**src/rtl/mu0_mem_arbiter.sv**
```systemverilog
// mu0_mem_arbiter: shares the single MU0 memory port between the core and a
// debug/DMA requester. The core is stalled through cpu_en_o only when debug
// takes a cycle the core wanted. A run counter bounds how long debug can
// wait behind continuous core traffic.
//
// Handshake (debug side): dbg_req_i is raised with dbg_we_i/dbg_addr_i/
// dbg_wdata_i stable and held until dbg_ack_o; dbg_ack_o pulses for exactly
// one cycle, the cycle after the memory access, with dbg_rdata_o valid in
// that same cycle for reads. A requester may keep dbg_req_i high through the
// ack cycle to queue the next access, which is granted no earlier than the
// cycle after the ack.
module mu0_mem_arbiter #(
    parameter int ADDR_W      = 12,
    parameter int DATA_W      = 16,
    parameter int RUN_W       = 3,
    parameter int MAX_CPU_RUN = 4,
    parameter int CNT_W       = 16
) (
    input  logic              clk_i,
    input  logic              rst_ni,
    input  logic [ADDR_W-1:0] cpu_addr_i,
    input  logic              cpu_rd_i,
    input  logic              cpu_wr_i,
    input  logic [DATA_W-1:0] cpu_wdata_i,
    output logic [DATA_W-1:0] cpu_rdata_o,
    output logic              cpu_en_o,
    input  logic              dbg_req_i,
    input  logic              dbg_we_i,
    input  logic [ADDR_W-1:0] dbg_addr_i,
    input  logic [DATA_W-1:0] dbg_wdata_i,
    output logic              dbg_ack_o,
    output logic [DATA_W-1:0] dbg_rdata_o,
    output logic [ADDR_W-1:0] mem_addr_o,
    output logic              mem_rd_o,
    output logic              mem_wr_o,
    output logic [DATA_W-1:0] mem_wdata_o,
    input  logic [DATA_W-1:0] mem_rdata_i,
    output logic [CNT_W-1:0]  stall_count_o,
    output logic              err_o,
    output logic              state_o
);

    typedef enum logic {
        IDLE = 1'b0,
        ACK  = 1'b1
    } state_e;

    localparam logic [RUN_W-1:0] RUN_MAX = RUN_W'(MAX_CPU_RUN);

    state_e             state_q, state_d;
    logic [RUN_W-1:0]   run_q, run_d;
    logic [DATA_W-1:0]  dbg_rdata_q, dbg_rdata_d;
    logic [CNT_W-1:0]   stall_q, stall_d;
    logic               err_q, err_d;

    logic cpu_acc;
    logic dbg_pend;
    logic run_full;
    logic grant_dbg;
    logic grant_cpu;
    logic cpu_en;

    // Grant decision: debug takes idle core cycles for free, and forces a
    // stall only once the core has won MAX_CPU_RUN times in a row.
    always_comb begin
        cpu_acc   = cpu_rd_i | cpu_wr_i;
        dbg_pend  = dbg_req_i & (state_q == IDLE);
        run_full  = (run_q >= RUN_MAX);
        grant_dbg = dbg_pend & (~cpu_acc | run_full);
        grant_cpu = cpu_acc & ~grant_dbg;
        // Core is held while in reset and whenever debug steals its access.
        cpu_en    = rst_ni & ~(dbg_pend & cpu_acc & run_full);
    end

    // Memory port mux; a simultaneous core read+write resolves to a write.
    always_comb begin
        mem_addr_o  = cpu_addr_i;
        mem_wdata_o = cpu_wdata_i;
        mem_rd_o    = 1'b0;
        mem_wr_o    = 1'b0;
        if (grant_dbg) begin
            mem_addr_o  = dbg_addr_i;
            mem_wdata_o = dbg_wdata_i;
            mem_rd_o    = rst_ni & ~dbg_we_i;
            mem_wr_o    = rst_ni & dbg_we_i;
        end else if (grant_cpu) begin
            mem_rd_o    = rst_ni & cpu_rd_i & ~cpu_wr_i;
            mem_wr_o    = rst_ni & cpu_wr_i;
        end
    end

    // Next-state, run counter, captured read data, statistics and error flag.
    always_comb begin
        state_d     = state_q;
        run_d       = run_q;
        dbg_rdata_d = dbg_rdata_q;
        stall_d     = stall_q;
        err_d       = err_q | (cpu_rd_i & cpu_wr_i);

        case (state_q)
            IDLE: if (grant_dbg) state_d = ACK;
            ACK:  state_d = IDLE;
            default: state_d = IDLE;
        endcase

        if (grant_dbg || !dbg_pend) begin
            run_d = '0;
        end else if (cpu_acc) begin
            run_d = run_q + 1'b1;
        end

        if (grant_dbg && !dbg_we_i) begin
            dbg_rdata_d = mem_rdata_i;
        end

        if (!cpu_en && (stall_q != {CNT_W{1'b1}})) begin
            stall_d = stall_q + 1'b1;
        end
    end

    // State registers with asynchronous active-low reset.
    always_ff @(posedge clk_i or negedge rst_ni) begin
        if (!rst_ni) begin
            state_q     <= IDLE;
            run_q       <= '0;
            dbg_rdata_q <= '0;
            stall_q     <= '0;
            err_q       <= 1'b0;
        end else begin
            state_q     <= state_d;
            run_q       <= run_d;
            dbg_rdata_q <= dbg_rdata_d;
            stall_q     <= stall_d;
            err_q       <= err_d;
        end
    end

    assign cpu_rdata_o   = mem_rdata_i;
    assign cpu_en_o      = cpu_en;
    assign dbg_ack_o     = (state_q == ACK);
    assign dbg_rdata_o   = dbg_rdata_q;
    assign stall_count_o = stall_q;
    assign err_o         = err_q;
    assign state_o       = state_q;

endmodule

```
**config.mk**
```make
export PLATFORM = ihp-sg13g2
export DESIGN_NAME = mu0_mem_arbiter
export DESIGN_NICKNAME = d
export VERILOG_FILES = /design/src/rtl/mu0_mem_arbiter.sv
export SDC_FILE = /design/constraint.sdc
export NUM_CORES = 1
export LEC_CHECK = 0
export BUFFER_PORTS_ARGS = -buffer_cell sg13g2_buf_1
export CAP_MARGIN = 10
export CORE_MARGIN = 20
export CORE_UTILIZATION = 30
export DETAILED_ROUTE_END_ITERATION = 12
export PLACE_DENSITY = 0.58
export REMOVE_ABC_BUFFERS = 1
export SLEW_MARGIN = 20
export SYNTH_ARGS = -nofsm -noshare
export SYNTH_HDL_FRONTEND = slang
export SYNTH_SLANG_ARGS = --single-unit
```
**constraint.sdc**
```tcl
create_clock -name clk_i -period 3.5 [get_ports clk_i]
set_clock_uncertainty 0.1 [all_clocks]
set_input_delay 0.175 -clock clk_i [delete_from_list [all_inputs] [get_ports clk_i]]
set_output_delay 0.175 -clock clk_i [all_outputs]
set_load 0.005 [all_outputs]
```
==> results of run 1 <==
==> cell type report <==
type	count	area, sq um
clock inverters	3	16.3
fillers	737	6790
inverters	7	38.1
repair buffers	174	1260
clock buffers	9	131
flip-flops and latches	37	1810
multi-input cells	111	1580
==> cell families after synthesis <==
family	share of synthesized area, %
xor+xnor	3.96
compound gates	3.61
simple gates	11.9
mux	23.8
buf+inv	7.28
flops	49.5
==> flip-flops by register name, indices dropped and copies added, names as in the netlist <==
name           cells
dbg_ack_o          1
stall_count_o     16
err_o              1
dbg_rdata_o       16
run_q              3
==> cell usage after synthesis (all sizes together) <==
cell type	count
buf	26
a22oi	3
nand4	9
nor3	1
inv	7
and2	6
or3	1
a21o	2
a221oi	2
and3	3
xor2	3
and4	3
nor2b	2
nor2	2
nor4	2
a21oi	3
nand2	4
nand2b	2
nand3	2
xnor2	7
o21ai	2
mux2	48
dfrbpq	37
or2	2
nand3b	2
==> worst paths after layout <==
kind                                     from                     endpoint  slack [ps]  depth (start not counted)
max                        run_q[2]$_DFF_PN0_               mem_wdata_o[7]        1570                          6
min reg2reg                run_q[0]$_DFF_PN0_           run_q[0]$_DFF_PN0_         170                          1
max in group asynchronous              rst_ni   dbg_rdata_o[5]$_DFFE_PN0P_        2190                          6
min in group asynchronous              rst_ni  dbg_rdata_o[13]$_DFFE_PN0P_         240                          2
max reg2reg                run_q[2]$_DFF_PN0_  dbg_rdata_o[15]$_DFFE_PN0P_        2030                          5
min                            mem_rdata_i[1]   dbg_rdata_o[1]$_DFFE_PN0P_          50                          2
==> per-layer routing <==
layer   share of wire [%]  GRT usage, %  vias up  wire length [um]
Metal4               0.28             0        0                28
Metal2                 48          14.3      761              4800
Metal1                  -             -      978                 -
Metal3                 52          10.7        7              5190
Metal5                  0             0        -                 0
==> worst max-delay path, delay by kind of cell, from the launching register on <==
kind / cells / cell delay, ps
DFF: 1 / 190
buffers and inverters: 4 / 800
AOI/OAI and AO/OA: 1 / 230
muxes: 1 / 210
==> power groups by stage <==
| stage | logic (mW) | registers [mW] | clock network [mW] |
|---|---|---|---|
| 5_1_grt | 0.231 | 0.748 | 0.213 |
| 3_5_place_dp | 0.210 | 0.745 | 0 |
| 3_3_place_gp | 0.209 | 0.742 | 0 |
| 6_report | 0.205 | 0.737 | 0.192 |
| 4_1_cts | 0.212 | 0.738 | 0.198 |
| 2_1_floorplan | 0.0931 | 0.736 | 0 |
==> stage by stage <==
step	utilization [%]	cell area [sq um]	worst slack [ps]	total power, mW	instances
final	41.6	4840	1570	1.13	341
after global routing	41.6	4840	1400	1.19	341
after CTS	41.6	4840	1540	1.15	341
after detailed placement	40.4	4700	1640	0.955	329
after global placement	40.4	4700	1710	0.951	329
after floorplan	-	3430	1210	0.829	155
==> impl_metrics.tcl, run 1 <==
set metrics [dict create \
    postCtsSetupBuffers 0 \
    via_per_inst 5.12 \
    p_int_mw 0.901 \
    worst_pin_slew_ps 310 \
    final_nets 418 \
    worstPathCellList "o21ai_1 > buf_1 > buf_1 > buf_1 > mux2_1 > buf_1" \
    slowest_delay_ps 250 \
    tns_ps 0 \
    dr.pass1.iters 4 \
    clock_power_share_pct 16.9 \
    crit_fanout 8 \
    ys_seq_elements 37 \
    fin_crit_ps 1930 \
    gr-total-overflow 0 \
    std_cell_rows 28 \
    place_congestion 0.655 \
    taps 0 \
    ys_warn_count 1 \
    ir_drop_uv 3730 \
    required_ps 3220 \
    power_density_nw_per_um2 234 \
    syn_to_final_growth_pct 32.2 \
    via_count 1746 \
    netlist_area_sq_um 3660 \
    synth_top_cell_by_area "dfrbpq_1" \
    wl_per_cell_um 29.4 \
    cp_data_arrival_time_ps 1660 \
    crit_slowest_cell "buf_1" \
    whs_ps 47.1 \
    crit_top_cell "buf_1" \
    synth_top_area_share_pct 49.5 \
    cts.repair.resized 0 \
    port_buffers 159 \
    die_h_um 151 \
    numCtsBuffers 9 \
    grt_setup_unrepaired "no" \
    hp-class "in2reg" \
    grt_first_pass_wirelength_um 14600 \
    hpwl_um 8740 \
    p_sw_mw 0.233 \
    critPathCaptureType "primary output" \
    slew_violations 0 \
    cts_root_buffer "buf_4" \
    leakage_nw 445 \
    grt_max_degree 9 \
    core_sq_um 11600 \
    grt_pass1_vias 1949 \
    worstSetupStartpointType "register" \
    slew_headroom_pct 87.6 \
    post-route-period-util_pct 55.3 \
    ant_nets 0 \
    fmax_mhz 517 \
    drc_errors 0 \
    max-cap-violations 0 \
    cts_htree_levels 3 \
    die_w_um 151 \
    insertion_delay_ps 220 \
    tritoncts "done" \
    synthDistinctLibCells 30 \
    final-hold-violation-count 0 \
    clockBufferDepth 2 \
    cts_hold_buf 0 \
    drv_fanout 0 \
    routed_wl_um 10000 \
    final_common_cell "buf_1" \
    ys_seq_area_share_pct 49.5 \
    start_util_pct 31.5 \
    mostFrequentLayoutCells "buf_1, mux2_1, dfrbpq_1" \
    cts_sinks 37 \
    grt_util_all_layers_pct 6.14 \
    pin_count 160 \
    status "completed" \
    pwr-share-seq_pct 65.0 \
    crit_type "reg2out" \
    drt_iter0_drc 59 \
    setup_violations 0 \
    die_area_sq_um 22700 \
    antennaDiodeCount 0 \
    drive_above_1_share_pct 4.11 \
    synth_area_leaders "dfrbpq_1, mux2_1, buf_1" \
    antenna_found_initial 0 \
    synth.avg_cell_area_sq_um 20.2 \
    swShare_pct 20.5 \
    netlist_instances 181 \
    clk_pin_slew_ps 40 \
    pwr-share-comb_pct 18.1 \
]
Note: power is estimated with default switching activity, not from simulation.
==> run 2, diff against run 1 <==
Clock period 3.5 ns to 1.8 ns, I/O delays scaled along.
==> impl_metrics.tcl, run 2 (same netlist as run 1, synthesis figures left out) <==
set metrics [dict create \
    status "completed" \
    worstHoldPathCells 2 \
    pre_cts_ws_ps 389 \
    critPathCaptureType "primary output" \
    die_area_sq_um 22700 \
    fmax_mhz 625 \
    dr.pass1.iters 4 \
    grt_first_pass_wirelength_um 15100 \
    finalWorstSetupSlack_ps 199 \
    drive_above_1_share_pct 5.29 \
    pwr-share-comb_pct 19.1 \
    final_nets 436 \
    core_sq_um 11600 \
    port_buffers 159 \
    drv_fanout 0 \
    metal4_length_um 45 \
    crit_type "in2out" \
    grt_pass1_vias 2018 \
    required_ps 1610 \
    swShare_pct 20.3 \
    cts_root_buffer "buf_4" \
    p_int_mw 1.77 \
    syn_to_final_growth_pct 40.7 \
    worstSetupStartpointType "input port" \
    insertion_delay_ps 220 \
    worst_pin_slew_ps 329 \
    slew_headroom_pct 86.9 \
    clk_pin_slew_ps 40 \
    via_per_inst 5.14 \
    max-cap-violations 0 \
    via_count 1844 \
    taps 0 \
    pin_count 160 \
    fin_crit_ps 1600 \
    ir_drop_uv 3440 \
    final_common_cell "buf_1" \
    final-hold-violation-count 0 \
    power_density_nw_per_um2 432 \
    post-route-period-util_pct 88.9 \
    die_h_um 151 \
    antenna_found_initial 0 \
    die_w_um 151 \
    numCtsBuffers 9 \
    mostFrequentLayoutCells "buf_1, mux2_1, dfrbpq_1" \
    pwr-share-seq_pct 64.2 \
    hpwl_um 8680 \
    clockBufferDepth 2 \
    drc_errors 0 \
    fin_cells 359 \
    gr-total-overflow 0 \
    grt_util_all_layers_pct 6.22 \
    tns_ps 0 \
    routed_wl_um 10400 \
    r2r_cells 5 \
    antennaDiodeCount 0 \
    ant_nets 0 \
    leakage_nw 433 \
    cts_sinks 37 \
    cts_htree_levels 3 \
    crit_fanout 8 \
    dp_cells 330 \
    clock_power_share_pct 16.7 \
    tritoncts "done" \
    drt_iter0_drc 57 \
    place_congestion 0.644 \
    cp_data_arrival_time_ps 1410 \
    start_util_pct 31.5 \
    grt_max_degree 9 \
    setup_violations 0 \
    metal3_length_um 5180 \
    p_sw_mw 0.453 \
    std_cell_rows 28 \
    drt-metal2-wl_um 5140 \
    slew_violations 0 \
    hp-class "in2reg" \
    wl_per_cell_um 28.9 \
    grt_setup_unrepaired "no" \
]
==> run 2: critical path, stage by stage <==
cell and delay [ps]:
dlygate4sd3_1 350, buf_1 100, nor2_2 70, o21ai_1 140, buf_2 170, buf_1 150
mux2_1 180, and2_1 70, buf_1 80
==> run 2: cell type report <==
cell class	count	area, sq um
fill	709	6480
sequential	37	1810
multi-input combinational	111	1580
timing repair buffer	192	1570
clock buffer	9	131
inverter	7	38.1
clock inverter	3	16.3
==> run 2: per-layer routing <==
metal | up-vias | global-route usage (%) | part of all wire [%]
Metal3 | 14 | 10.7 | 50
Metal5 | - | 0 | 0
Metal1 | 1015 | - | -
Metal2 | 815 | 14.7 | 50
Metal4 | 0 | 0 | 0.43
==> run 2: worst paths after layout <==
path                                         startpoint                       endpoint  slack (ps)
setup / recovery                               cpu_rd_i                       mem_wr_o         200
hold / removal                                 cpu_wr_i                err_o$_DFF_PN0_           8
setup reg to reg           stall_count_o[1]$_DFFE_PN0P_  stall_count_o[13]$_DFFE_PN0P_         370
hold reg to reg                      run_q[0]$_DFF_PN0_             run_q[0]$_DFF_PN0_         170
max in group asynchronous                        rst_ni     dbg_rdata_o[4]$_DFFE_PN0P_        1000
min in group asynchronous                        rst_ni   stall_count_o[1]$_DFFE_PN0P_          70
==> run 2: metrics by stage <==
| step | area [sq um] | hold WS (ps) | util, % | total power [mW] |
|---|---|---|---|---|
| floorplan | 3430 | 80.0 | - | 1.61 |
| global placement | 4720 | 160 | 40.6 | 1.85 |
| detailed placement | 4720 | 165 | 40.6 | 1.86 |
| CTS | 5150 | 2.21 | 44.2 | 2.26 |
| global route | 5150 | 5.05 | 44.3 | 2.33 |
| finish | 5150 | 7.68 | 44.3 | 2.23 |
==> run 2: power groups by stage <==
stage / Clock, mW / Sequential (mW) / Combinational [mW]
final: 0.371 / 1.43 / 0.426
after global routing: 0.411 / 1.45 / 0.475
after CTS: 0.387 / 1.43 / 0.437
after detailed placement: 0 / 1.45 / 0.413
after global placement: 0 / 1.44 / 0.415
after floorplan: 0 / 1.43 / 0.181
==> run 2: timing repair <==
item / CTS / global route
setup endpoints to repair: 0 / 24
endpoints found under the hold margin: 17 / 0
hold buffers: 17 / 0
setup buffers: 0 / 0
gates resized for setup: 0 / 4
==> run 3, diff against run 2 <==
--- a/config.mk
+++ b/config.mk
@@ -9,2 +9,5 @@
 export CAP_MARGIN = 10
+export CELL_PAD_IN_SITES_DETAIL_PLACEMENT = 1
+export CELL_PAD_IN_SITES_GLOBAL_PLACEMENT = 1
+export CORE_ASPECT_RATIO = 1.75
 export CORE_MARGIN = 20
@@ -12,3 +15,3 @@
 export DETAILED_ROUTE_END_ITERATION = 12
-export PLACE_DENSITY = 0.58
+export PLACE_DENSITY = 0.75
 export REMOVE_ABC_BUFFERS = 1
==> constraint.sdc (replaced) <==
create_clock -name clk_i -period 1.8 [get_ports clk_i]
set_clock_uncertainty 0.1 [all_clocks]
set_input_delay 0.36 -clock clk_i [delete_from_list [all_inputs] [get_ports clk_i]]
set_output_delay 0.36 -clock clk_i [all_outputs]
set_load 0.005 [all_outputs]
==> impl_metrics.tcl, run 3 (same netlist as run 1, synthesis figures left out) <==
set metrics [dict create \
    status "completed" \
    worst_pin_slew_ps 291 \
    routed_wl_um 11100 \
    clk_pin_slew_ps 30 \
    final_common_cell "buf_1" \
    fmax_mhz 596 \
    tritoncts "done" \
    crit_slowest_cell "mux2_1" \
    cts_sinks 37 \
    critPathTopFamily "buffers and inverters" \
    slowest_delay_ps 190 \
    grt_pass1_vias 2033 \
    pwr-share-seq_pct 58.8 \
    cts_hold_buf 0 \
    ff_latch_area_sq_um 1810 \
    crit_fanout 8 \
    dr.pass1.iters 4 \
    p_sw_mw 0.496 \
    ant_nets 0 \
    via_per_inst 5.34 \
    via_count 1849 \
    cp_data_arrival_time_ps 1220 \
    leakage_nw 403 \
    drive_above_1_share_pct 6.36 \
    insertion_delay_ps 170 \
    core_sq_um 11600 \
    p_int_mw 1.94 \
    antenna_found_initial 0 \
    wl_per_cell_um 32.2 \
    critPathLaunch "cpu_wr_i" \
    whs_ps 170 \
    mostFrequentLayoutCells "buf_1, mux2_1, dfrbpq_1" \
    worstHoldStart "run_q[0]$_DFF_PN0_" \
    post-route-period-util_pct 93.1 \
    final_nets 423 \
    clock_power_share_pct 24.3 \
    port_buffers 159 \
    drt-metal2-wl_um 5700 \
    antennaDiodeCount 0 \
    numCtsBuffers 9 \
    die_h_um 186 \
    slew_violations 0 \
    fillers 864 \
    ir_drop_uv 3120 \
    multi_input_area_sq_um 1580 \
    std_cell_rows 37 \
    metal3_length_um 5270 \
    pin_count 160 \
    syn_to_final_growth_pct 36.3 \
    hp-class "reg2reg" \
    swShare_pct 20.3 \
    start_util_pct 31.5 \
    grt_util_all_layers_pct 6.76 \
    fin_crit_ps 1680 \
    setup_violations 0 \
    grt_max_degree 9 \
    rr_startpoint "stall_count_o[1]$_DFFE_PN0P_" \
    power_density_nw_per_um2 489 \
    crit_type "in2out" \
    grt_first_pass_wirelength_um 16000 \
    postCtsSetupBuffers 0 \
    max-cap-violations 0 \
    critPathCaptureType "primary output" \
    drc_errors 0 \
    cts.repair.resized 0 \
    cts_htree_levels 3 \
    drt_iter0_drc 82 \
    die_area_sq_um 23000 \
    totalPowerFinal_mw 2.44 \
    taps 0 \
    grt_setup_unrepaired "no" \
    drv_fanout 0 \
    pwr-share-comb_pct 16.9 \
    gr-total-overflow 0 \
    worstPathCellList "buf_1 > nor2_2 > o21ai_1 > buf_2 > buf_2 > mux2_1 > buf_1" \
    place_congestion 0.668 \
    cts_root_buffer "buf_8" \
    worstSetupStartpointType "input port" \
    die_w_um 124 \
    clockBufferDepth 2 \
    path_buf_inv 4 \
    final-hold-violation-count 0 \
    hpwl_um 9870 \
    required_ps 1340 \
    metal4_length_um 169 \
    slew_headroom_pct 88.4 \
]
## run 3: metrics by stage
step | std cells | setup TNS [ps] | worst slack, ps | utilization [%] | cell area, sq um
5_1_grt | 346 | 0 | 55.4 | 43.0 | 4990
6_report | 346 | 0 | 123 | 43.0 | 4990
3_5_place_dp | 334 | 0 | 129 | 41.0 | 4760
4_1_cts | 346 | 0 | 124 | 43.0 | 4990
3_3_place_gp | 334 | 0 | 170 | 41.0 | 4760
2_1_floorplan | 155 | -27470 | -831 | - | 3430
## run 3: worst paths after layout
| kind | end | slack (ps) | depth (start not counted) |
|---|---|---|---|
| max in group asynchronous | dbg_rdata_o[8]$_DFFE_PN0P_ | 740 | 3 |
| worst min-delay path | run_q[0]$_DFF_PN0_ | 170 | 1 |
| min in group asynchronous | stall_count_o[11]$_DFFE_PN0P_ | 400 | 1 |
| worst max-delay path | mem_addr_o[8] | 120 | 7 |
| worst max register to register | stall_count_o[13]$_DFFE_PN0P_ | 390 | 5 |
| worst min register to register | run_q[0]$_DFF_PN0_ | 170 | 1 |
## run 3: cell type report
cell class                 instances  area share, %
inverter                           7          0.763
sequential                        37           36.3
multi-input combinational        111           31.7
clock inverter                     3          0.327
clock buffer                       9           4.25
timing repair buffer             179           26.6
## run 3: routing by layer
metal   vias up  GRT usage, %  part of all wire [%]
Metal1      984             -                     -
Metal5        -             0                     0
Metal3       19          10.9                    47
Metal4        0             0                   1.5
Metal2      846          17.0                    51
## run 3: power by group through the flow
stage               registers (mW)  clock network (mW)  logic [mW]
floorplan                     1.43                   0       0.181
global placement              1.44                   0       0.413
detailed placement            1.45                   0       0.423
CTS                           1.44               0.608       0.427
global route                  1.45               0.640       0.464
finish                        1.43               0.593       0.412
## run 3: worst register-to-register path: cells and delay by family (launching register included)
family	cells	stage delay, ps
buffers and inverters	1	160
and+or+nand+nor	3	630
muxes	1	160
DFF	1	240
